$ cat config.mk
export PLATFORM = asap7
export DESIGN_NAME = fp_unit_arbiter
export DESIGN_NICKNAME = d
export VERILOG_FILES = /design/src/rtl/fp_unit_arbiter.sv
export SDC_FILE = /design/constraint.sdc
export NUM_CORES = 1
export LEC_CHECK = 0
export BUFFER_PORTS_ARGS = -buffer_cell BUFx2_ASAP7_75t_R
export CAP_MARGIN = 20
export CORE_MARGIN = 3
export CORE_UTILIZATION = 48
export CORNER = BC
export DETAILED_ROUTE_END_ITERATION = 12
export GPL_TIMING_DRIVEN = 0
export PLACE_DENSITY = 0.81
export SLEW_MARGIN = 20
export SYNTH_ARGS = -nofsm -noshare
export SYNTH_HDL_FRONTEND = slang
export SYNTH_SLANG_ARGS = --single-unit
$ cat constraint.sdc
# times in ps, capacitances in fF
create_clock -name clk -period 265 [get_ports clk]
set_clock_uncertainty 5 [all_clocks]
set_input_delay 26.5 -clock clk [delete_from_list [all_inputs] [get_ports clk]]
set_output_delay 26.5 -clock clk [all_outputs]
set_load 2 [all_outputs]
$ cat src/rtl/fp_unit_arbiter.sv
// Two-requester sequencer for the shared combinational FP add/multiply unit.
// Define FP_ARB_ROUND_ROBIN_EN for round-robin arbitration; fixed priority otherwise.
module fp_unit_arbiter #(
    parameter int LATENCY = 2
) (
    input  logic        clk,
    input  logic        reset,
    input  logic        req0_valid,
    output logic        req0_ready,
    input  logic        req0_op,
    input  logic [31:0] req0_a,
    input  logic [31:0] req0_b,
    input  logic        req1_valid,
    output logic        req1_ready,
    input  logic        req1_op,
    input  logic [31:0] req1_a,
    input  logic [31:0] req1_b,
    output logic        resp_valid,
    input  logic        resp_ready,
    output logic        resp_id,
    output logic [31:0] resp_data,
    output logic        fu_op,
    output logic [31:0] fu_a,
    output logic [31:0] fu_b,
    input  logic [31:0] fu_result,
    output logic        busy
);

    typedef enum logic [1:0] {
        ST_IDLE = 2'd0,
        ST_EXEC = 2'd1,
        ST_DONE = 2'd2
    } state_t;

    localparam logic [3:0] CNT_INIT = 4'(LATENCY - 1);

    state_t      state_q, state_d;
    logic [3:0]  cnt_q, cnt_d;
    logic        id_q, id_d;
    logic        fu_op_q, fu_op_d;
    logic [31:0] fu_a_q, fu_a_d;
    logic [31:0] fu_b_q, fu_b_d;
    logic [31:0] resp_data_q, resp_data_d;
    logic        resp_id_q, resp_id_d;
    logic        pick1;
    logic        grant0, grant1;
    logic        hs0, hs1;

`ifdef FP_ARB_ROUND_ROBIN_EN
    logic last_grant_q, last_grant_d;

    // On a tie the requester that did not win last time goes first.
    always_comb begin
        pick1 = req1_valid && (!req0_valid || !last_grant_q);
    end
`else
    always_comb begin
        pick1 = req1_valid && !req0_valid;
    end
`endif

    always_comb begin
        grant0     = req0_valid && !pick1;
        grant1     = pick1;
        req0_ready = (state_q == ST_IDLE) && !reset && grant0;
        req1_ready = (state_q == ST_IDLE) && !reset && grant1;
        hs0        = req0_valid && req0_ready;
        hs1        = req1_valid && req1_ready;
    end

    always_comb begin
        state_d     = state_q;
        cnt_d       = cnt_q;
        id_d        = id_q;
        fu_op_d     = fu_op_q;
        fu_a_d      = fu_a_q;
        fu_b_d      = fu_b_q;
        resp_data_d = resp_data_q;
        resp_id_d   = resp_id_q;
`ifdef FP_ARB_ROUND_ROBIN_EN
        last_grant_d = last_grant_q;
`endif
        case (state_q)
            ST_IDLE: begin
                if (hs0 || hs1) begin
                    fu_op_d = hs1 ? req1_op : req0_op;
                    fu_a_d  = hs1 ? req1_a  : req0_a;
                    fu_b_d  = hs1 ? req1_b  : req0_b;
                    id_d    = hs1;
                    cnt_d   = CNT_INIT;
                    state_d = ST_EXEC;
`ifdef FP_ARB_ROUND_ROBIN_EN
                    last_grant_d = hs1;
`endif
                end
            end
            ST_EXEC: begin
                if (cnt_q != 4'd0) begin
                    cnt_d = cnt_q - 4'd1;
                end else begin
                    resp_data_d = fu_result;
                    resp_id_d   = id_q;
                    state_d     = ST_DONE;
                end
            end
            ST_DONE: begin
                if (resp_ready) begin
                    state_d = ST_IDLE;
                end
            end
            default: state_d = ST_IDLE;
        endcase
    end

    always_ff @(posedge clk) begin
        if (reset) begin
            state_q     <= ST_IDLE;
            cnt_q       <= 4'd0;
            id_q        <= 1'b0;
            fu_op_q     <= 1'b0;
            fu_a_q      <= 32'd0;
            fu_b_q      <= 32'd0;
            resp_data_q <= 32'd0;
            resp_id_q   <= 1'b0;
`ifdef FP_ARB_ROUND_ROBIN_EN
            last_grant_q <= 1'b1;
`endif
        end else begin
            state_q     <= state_d;
            cnt_q       <= cnt_d;
            id_q        <= id_d;
            fu_op_q     <= fu_op_d;
            fu_a_q      <= fu_a_d;
            fu_b_q      <= fu_b_d;
            resp_data_q <= resp_data_d;
            resp_id_q   <= resp_id_d;
`ifdef FP_ARB_ROUND_ROBIN_EN
            last_grant_q <= last_grant_d;
`endif
        end
    end

    assign fu_op      = fu_op_q;
    assign fu_a       = fu_a_q;
    assign fu_b       = fu_b_q;
    assign resp_data  = resp_data_q;
    assign resp_id    = resp_id_q;
    assign resp_valid = (state_q == ST_DONE);
    assign busy       = (state_q != ST_IDLE);

endmodule

==> results of run 1 <==
layer usage:
metal / vias up / routed length, um / track usage
M7: - / 0 / 0
M6: 0 / 0 / 0
M5: 0 / 327 / 0.07354
M4: 168 / 533 / 0.08025
M3: 620 / 1011 / 0.1449
M2: 3487 / 779 / 0.1579
M1: 2696 / - / -
worst max path at each step:
stage / from / endpoint / slack, ps / depth (start not counted)
3_5_place_dp: state_q[1] / fu_a[27] / 55 / 6
5_1_grt: state_q[1] / req1_ready / 17 / 5
4_1_cts: state_q[1] / req1_ready / 23 / 5
2_1_floorplan: state_q[0] / fu_b[20] / 67 / 6
6_report: state_q[0] / req1_ready / 25 / 5
3_3_place_gp: state_q[1] / fu_a[27] / 56 / 6
sequential cells by signal, summed over array words and instances, names as in the netlist:
name / count
state_q: 2
cnt_q: 4
fu_a: 32
id_q: 1
resp_id: 1
fu_b: 32
resp_data: 32
fu_op: 1
placed cells by master (no fill, tap or decap):
master and count:
AND2x2 4, AND3x1 64, AND4x1 2, AND5x1 1, AO221x1 59, AO221x2 5
AO32x1 1, AOI21x1 2, BUFx12 2, BUFx2 378, BUFx24 2, BUFx3 7
BUFx4 9, BUFx5 1, BUFx6f 5, CKINVDCx5p33 1, CKINVDCx6p67 1, DFFHQNx1 105
INVx1 108, INVx5 1, NAND2x1 35, NAND2x2 1, NAND3x1 1, NOR2x1 2
NOR3x1 1, OA211x2 98, OA21x2 2, OAI21x1 2, OR2x2 2, OR3x1 3
OR3x2 2, OR4x1 1, OR4x2 1, OR5x1 2
power by group through the flow:
stage / Combinational [mW] / Sequential, mW / Clock (mW)
after floorplan: 0.267 / 0.724 / 0
after global placement: 0.415 / 0.726 / 0
after detailed placement: 0.419 / 0.727 / 0
after CTS: 0.440 / 0.703 / 0.466
after global routing: 0.463 / 0.707 / 0.483
final: 0.441 / 0.704 / 0.464
final cells by class:
class	instances	area, um2	area share
multi-input cells	291	32.69	0.3185
flip-flops and latches	105	30.62	0.2983
repair buffers	332	24.20	0.2358
plain buffers	59	4.811	0.04688
inverters	108	4.724	0.04602
well taps	88	2.566	0.02500
clock buffers	13	2.260	0.02202
clock inverters	3	0.7727	0.007528
worst register-to-register path, stage by stage (launching register included):
cell      delay [ps]
DFFHQNx1          57
NAND2x2           25
NOR2x1            15
BUFx2             27
BUFx2             29
AO221x1           26
OA211x2           26
synthesized netlist by cell type, types with 3 or more instances:
master and instances:
DFFHQNx1 105, AND2x2 4, AO221x2 5, BUFx2 46, AO221x1 59, NAND2x1 35
BUFx3 7, AND3x1 64, OA211x2 98, BUFx6f 5, OR3x1 3, INVx1 108
logic make-up after synthesis:
family                 synth area share
flip-flops                       0.4203
buffers and inverters            0.1309
AND/OR/NAND/NOR                  0.1519
AO/OA/AOI/OAI                    0.2968
==> results.toml, run 1 <==
[synthesis]
ys_seq_elements = 105
syn_inst = 563
yosysWarnings = 1
ys_seq_area_frac = 0.4203
syn_nets = 730
synth_area_per_cell_um2 = 0.1294
ys_top_cells_by_area = "DFFHQNx1 42%, OA211x2 16%, AO221x1 12%"
synthArstFlopShare = 0
synth_area_um2 = 72.84
synth.largest_area_cell = "DFFHQNx1"
synth_ff_type = "DFFHQNx1"
synth.top_cell.area_share = 0.4203
synth.distinct_cells = 28

[power_and_ir_drop]
power.switching_mw = 0.4555
finalPower_mw = 1.609
p_clk_frac = 0.288
p_seq_frac = 0.437
p_int_mw = 1.154
combPwrFrac = 0.274
switching_share = 0.2830
p_leak_nw = 60.67
ir_drop_mv = 4.664
p_per_area_nw_per_um2 = 15680

[worst_hold_path]
worstHoldStart = "fu_result[30]"
hold-path-cell-count = 3
whs_endpoint = "resp_data[30]"
worst_hold_path_type = "in2reg"

[grt]
overflow = 0
grt_max_degree = 19
grt_use_total = 0.09070
grt_pass1_wl_mm = 3.812
grt_pass1_vias = 6686

[clocking]
cts.sinks = 105
numCtsBuffers = 9
cts_buffer_depth = 2
cts_hold_buf = 58
cts_resized = 0
cts_tree = "built"
cts_setup_buffers = 0
clock_latency_ps = 50
cts-root-buf = "BUFx4"
clkTransAtPathRegs_ps = 24
htreeDepth = 3

[layout]
synthToLayoutAreaGrowth_pct = 40.91
fillers = 731
nNetsFinal = 1073
drive_gt1_frac = 0.5730
finalNonFillerCells = 999
fin_area_um2 = 102.6
diodes = 0
fin_util = 0.7048

[routing]
drt_iter0_markers = 212
dr.pass1.iters = 4
finalWirelength_mm = 2.652
vias_per_cell = 6.978
dr_total_vias = 6971
drc = 0
wl_per_cell_um = 2.655
drtAntennaViolNets = 0

[setup_path]
slowest_stage = "DFFHQNx1"
r2r_end = "fu_a[27]"
crit_required_ps = 234
r2r_cells = 6
cp_max_fo = 10
reg2reg_from = "state_q[1]"
arrival_ps = 209
crit_type = "reg2out"
cp-end-kind = "primary output"
critPathBufInv = 3
crit_path_max_incr_delay_ps = 57
cp_cell_sequence = "NAND2x2 -> OR4x2 -> BUFx6f -> INVx1 -> BUFx2"
rrSetupSlack_ps = 55
path_delay_family = "flip-flops"
start_kind = "register"

[sta]
whs_ps = 2.047
layout_min_cycle_time_ps = 240.3
relSlewSlack = 0.8050
worst_pin_slew_ps = 62.40
hold_viol_final = 0
tns_ps = 0
fin_ws_ps = 24.66
final_max_slew_viol_count = 0
rsz0062_at_grt = "no"
setup_viol = 0
fin_crit_sh = 0.9069
fmaxAchievable_ghz = 4.161

[placement]
gp_congestion = 0.5743
place_ws_ps = 54.51
hpwl_mm = 2.150
place_area_um2 = 94.95
place.port_buffers = 268
dp.cells = 919

[floorplan]
die-area_um2 = 335.5
coreArea_um2 = 145.6
die_y_um = 18.32
rows = 44
die_width_um = 18.32
io_pins = 269
initial_core_util = 0.5002

[run_status]
status = "finished clean"

[flow_run]
drv_cap = 0
(Power assumes the default switching activity.)
==> run 2, diff against run 1 <==
SETUP_SLACK_MARGIN = 50.0   (was default)
==> run 2 against run 1 <==
  * Largest cell class unchanged
  * Utilization grew 0.34 points
  * Highest routed layer unchanged
  * Clock power is essentially flat
  * First-iteration DRC count grew 4.7%
  * Critical path type unchanged
==> results.toml, run 2 (synthesized netlist as in run 1, its figures left out) <==
[clocking]
numCtsBuffers = 9
cts-root-buf = "BUFx4"
htreeDepth = 3
cts.sinks = 105
cts_tree = "built"
clkTransAtPathRegs_ps = 25
cts_buffer_depth = 2
clock_latency_ps = 50

[grt]
grt_pass1_wl_mm = 3.827
grt_pass1_vias = 6692
grt_use_total = 0.09112
overflow = 0
grt_max_degree = 19

[placement]
gp_congestion = 0.5743
place.port_buffers = 268
dp.cells = 919
hpwl_mm = 2.150

[power_and_ir_drop]
ir_drop_mv = 4.661
p_leak_nw = 61.31
p_per_area_nw_per_um2 = 15650

[flow_run]
drv_cap = 0

[sta]
final_max_slew_viol_count = 0
setup_viol = 0
worst_pin_slew_ps = 65.54
fin_crit_sh = 0.7876
rsz0062_at_grt = "no"
hold_viol_final = 0
fmaxAchievable_ghz = 4.792
relSlewSlack = 0.7952
tns_ps = 0
layout_min_cycle_time_ps = 208.7

[setup_path]
cp-end-kind = "primary output"
crit_required_ps = 234
slowest_stage = "DFFHQNx2"
crit_type = "reg2out"
path_delay_family = "flip-flops"
crit_path_max_incr_delay_ps = 50
cp_cell_sequence = "NAND2x2 -> NOR2x1 -> BUFx3 -> AND2x2 -> BUFx2"
critPathBufInv = 2
arrival_ps = 177
cp_max_fo = 3
start_kind = "register"

[floorplan]
io_pins = 269
die_y_um = 18.32
initial_core_util = 0.5002
rows = 44
die-area_um2 = 335.5
die_width_um = 18.32
coreArea_um2 = 145.6

[routing]
vias_per_cell = 7.079
wl_m4_um = 524
drtAntennaViolNets = 0
m3WireLength_mm = 1.023
routed.top_layer = "M5"
dr_total_vias = 7107
drc = 0
finalWirelength_mm = 2.678
wl_per_cell_um = 2.667
wl_m2_um = 796
dr.pass1.iters = 4
drt_iter0_markers = 222

[layout]
diodes = 0
drive_gt1_frac = 0.5786
finalNonFillerCells = 1004
most-common-layout-cells = "377 x BUFx2, 107 x INVx1, 103 x DFFHQNx1, 98 x OA211x2, 64 x AND3x1"
final_common_cell = "BUFx2"
synthToLayoutAreaGrowth_pct = 41.59
nNetsFinal = 1078

[run_status]
status = "finished clean"

[worst_hold_path]
worst_hold_path_type = "in2reg"
run 2: cell type report:
cell class | count | area [um2]
fillers | 733 | 42.49
multi-input cells | 291 | 32.69
flip-flops and latches | 105 | 30.65
repair buffers | 337 | 24.65
plain buffers | 59 | 4.811
inverters | 108 | 4.739
well taps | 88 | 2.566
clock buffers | 13 | 2.260
clock inverters | 3 | 0.7727
run 2: metal layers:
layer  vias to the layer above  GRT usage
M6                           0          0
M5                           0    0.07343
M3                         623     0.1459
M7                           -          0
M1                        2706          -
M4                         177    0.08025
M2                        3601     0.1590
run 2: tightest hold or removal path, stage by stage:
cell and delay, ps:
BUFx2 11, BUFx2 12, OA211x2 21
run 2: through the flow:
stage	hold slack [ps]	total power, mW	instance area (um2)	utilization	setup WS [ps]
after floorplan	29.35	0.9907	72.84	-	67.11
after global placement	37.56	1.141	94.95	0.6520	56.08
after detailed placement	38.26	1.147	94.95	0.6520	54.51
after CTS	0.01230	1.614	102.7	0.7050	47.87
after global routing	0.1350	1.657	103.1	0.7083	50.05
final	1.926	1.615	103.1	0.7083	56.30
run 2: path summary, 6_finish.rpt:
| check | start | to | slack, ps | cells after the start |
|---|---|---|---|---|
| setup / recovery | state_q[1] | req0_ready | 56 | 5 |
| hold / removal | fu_result[15] | resp_data[15] | 2 | 3 |
| setup reg to reg | state_q[1] | fu_a[23] | 63 | 7 |
| hold reg to reg | cnt_q[3] | cnt_q[3] | 40 | 2 |
run 2: power by group:
| part | switching, mW | total (mW) | internal [mW] | leakage [nW] |
|---|---|---|---|---|
| clock | 0.220 | 0.465 | 0.244 | 2.35 |
| combinational | 0.212 | 0.447 | 0.236 | 41.9 |
| sequential | 0.0260 | 0.703 | 0.677 | 17.1 |
| total | 0.458 | 1.61 | 1.16 | 61.3 |
run 2: timing repair:
action / 4_1_cts / 5_1_grt
gates resized for setup: 2 / 2
endpoints found under the hold margin: 36 / 6
setup endpoints to repair: 2 / 1
setup buffers: 5 / 0
hold buffers: 58 / 6
pin swaps: 1 / 2
==> run 3, diff against run 2 <==
clock period = 211 ps   (was 265 ps; I/O delays follow)
==> run 3 against run 2 <==
  * Count of clock-buffer cells in the layout fell by 1
  * Sequential power increased by 26%
  * Critical path depth is 2 higher
  * Worst setup slack worse by 50 ps
  * Global-route usage rose by 0.53 points
  * Cell count increased by 4.0%
  * Utilization rose by 4.5 points
  * Sequential share of layout area fell by 1.7 points
  * Total power is 22% higher
  * Clock power fell by 7.1%
  * Via count up 4.2%
  * Critical endpoint is now fu_b[6]
==> results.toml, run 3 (synthesized netlist as in run 1, its figures left out) <==
[run_status]
status = "finished clean"

[setup_path]
crit_type = "reg2reg"
cp_max_fo = 10
cpMostUsedCell = "BUFx6f"
slowest_stage = "DFFHQNx2"
crit_required_ps = 256
start_kind = "register"
crit_path_max_incr_delay_ps = 49
arrival_ps = 250
cp-end-kind = "register"
cp_cell_sequence = "NAND2x2 -> OR4x2 -> BUFx6f -> BUFx3 -> BUFx6f -> AO221x1 -> OA211x2"

[power_and_ir_drop]
p_leak_nw = 71.89
ir_drop_mv = 5.896
finalPower_mw = 1.971
p_per_area_nw_per_um2 = 17980

[clocking]
clkTransAtPathRegs_ps = 23
clock_latency_ps = 50
cts.sinks = 105
cts-root-buf = "BUFx4"
cts_tree = "built"
cts_buffer_depth = 2
numCtsBuffers = 9
htreeDepth = 3

[sta]
setup_viol = 0
final_max_slew_viol_count = 0
hold_viol_final = 0
layout_min_cycle_time_ps = 204.4
relSlewSlack = 0.8011
worst_pin_slew_ps = 63.65
fin_crit_sh = 0.9689
tns_ps = 0
rsz0062_at_grt = "yes"
fmaxAchievable_ghz = 4.891

[floorplan]
die_y_um = 18.32
initial_core_util = 0.5002
rows = 44
io_pins = 269
die_width_um = 18.32
die-area_um2 = 335.5
coreArea_um2 = 145.6

[worst_hold_path]
worst_hold_path_type = "in2reg"

[layout]
nNetsFinal = 1118
fin_util = 0.7528
diodes = 0
final_common_cell = "BUFx2"
synthToLayoutAreaGrowth_pct = 50.50
drive_gt1_frac = 0.6056
most-common-layout-cells = "369 x BUFx2, 105 x INVx1, 102 x DFFHQNx1, 98 x OA211x2, 64 x AND3x1"
finalNonFillerCells = 1044

[grt]
grt_max_degree = 18
grt_pass1_wl_mm = 4.069
grt_use_total = 0.09639
overflow = 0
grt_pass1_vias = 7066

[routing]
drtAntennaViolNets = 0
vias_per_cell = 7.094
drt_iter0_markers = 230
dr.pass1.iters = 4
drc = 0
finalWirelength_mm = 2.844
wl_per_cell_um = 2.724
dr_total_vias = 7406

[flow_run]
drv_cap = 0

[placement]
gp_congestion = 0.5586
hpwl_mm = 2.128
dp.cells = 919
place.port_buffers = 268
[run 3: cell types whose count changed in the layout (fill, tap and decap cells not counted), moves of 3 or more]
cell,previous run,this run
BUFx6f,5,37
BUFx3,13,22
BUFx12f,0,8
BUFx2,377,369
AND2x2,4,1
AND2x4,0,3
[run 3: worst paths after layout]
kind              startpoint       end  slack (ps)  depth (start not counted)
hold reg to reg     cnt_q[3]  cnt_q[3]          39                          2
hold / removal    req0_b[20]  fu_b[20]           3                          3
setup / recovery  state_q[1]   fu_b[6]           7                          7
setup reg to reg  state_q[1]   fu_b[6]           7                          7
[run 3: critical path: cells and delay by family, from the launching register on]
kind	cells	cell delay, ps
and+or+nand+nor	2	43
buffers and inverters	3	54
AOI/OAI and AO/OA	2	50
DFF	1	49
[run 3: per-stage QoR]
stage                     worst slack (ps)  area, um2  hold WS, ps
after floorplan                      18.77      73.31        25.51
after global placement               7.333      95.41        37.50
after detailed placement             4.890      95.41        38.05
after CTS                            8.681      108.2        1.366
after global routing                 4.150      109.6       0.4614
final                                6.554      109.6        2.719
[run 3: per-layer routing]
layer / track usage / vias to the layer above / routed length, um / part of all wire
M1: - / 2785 / - / -
M6: 0 / 0 / 0 / 0
M7: 0 / - / 0 / 0
M3: 0.1593 / 670 / 1128 / 0.40
M2: 0.1794 / 3769 / 888 / 0.31
M4: 0.07394 / 182 / 506 / 0.18
M5: 0.06920 / 0 / 321 / 0.11
[run 3: layout make-up]
class,count,area [um2]
timing repair buffer,377,29.82
sequential,105,30.66
multi-input combinational,291,33.27
clock buffer,12,1.341
inverter,108,4.811
buffer,59,6.546
tap,88,2.566
fill,663,36.00
clock inverter,4,0.6124
[run 3: report_power, final]
part / leakage [nW] / switching (mW) / internal (mW)
Sequential: 17.2 / 0.0322 / 0.850
Clock: 1.37 / 0.264 / 0.168
Combinational: 53.4 / 0.293 / 0.363
Total: 71.9 / 0.589 / 1.38
[run 3: repair_timing]
| action | CTS | global route |
|---|---|---|
| pin swaps | 11 | 6 |
| gates cloned | 10 | 3 |
| endpoints found under the hold margin | 36 | 0 |
| resized for setup | 79 | 16 |
| setup endpoints to repair | 107 | 109 |
| setup buffers | 22 | 4 |
| hold buffers | 70 | 0 |
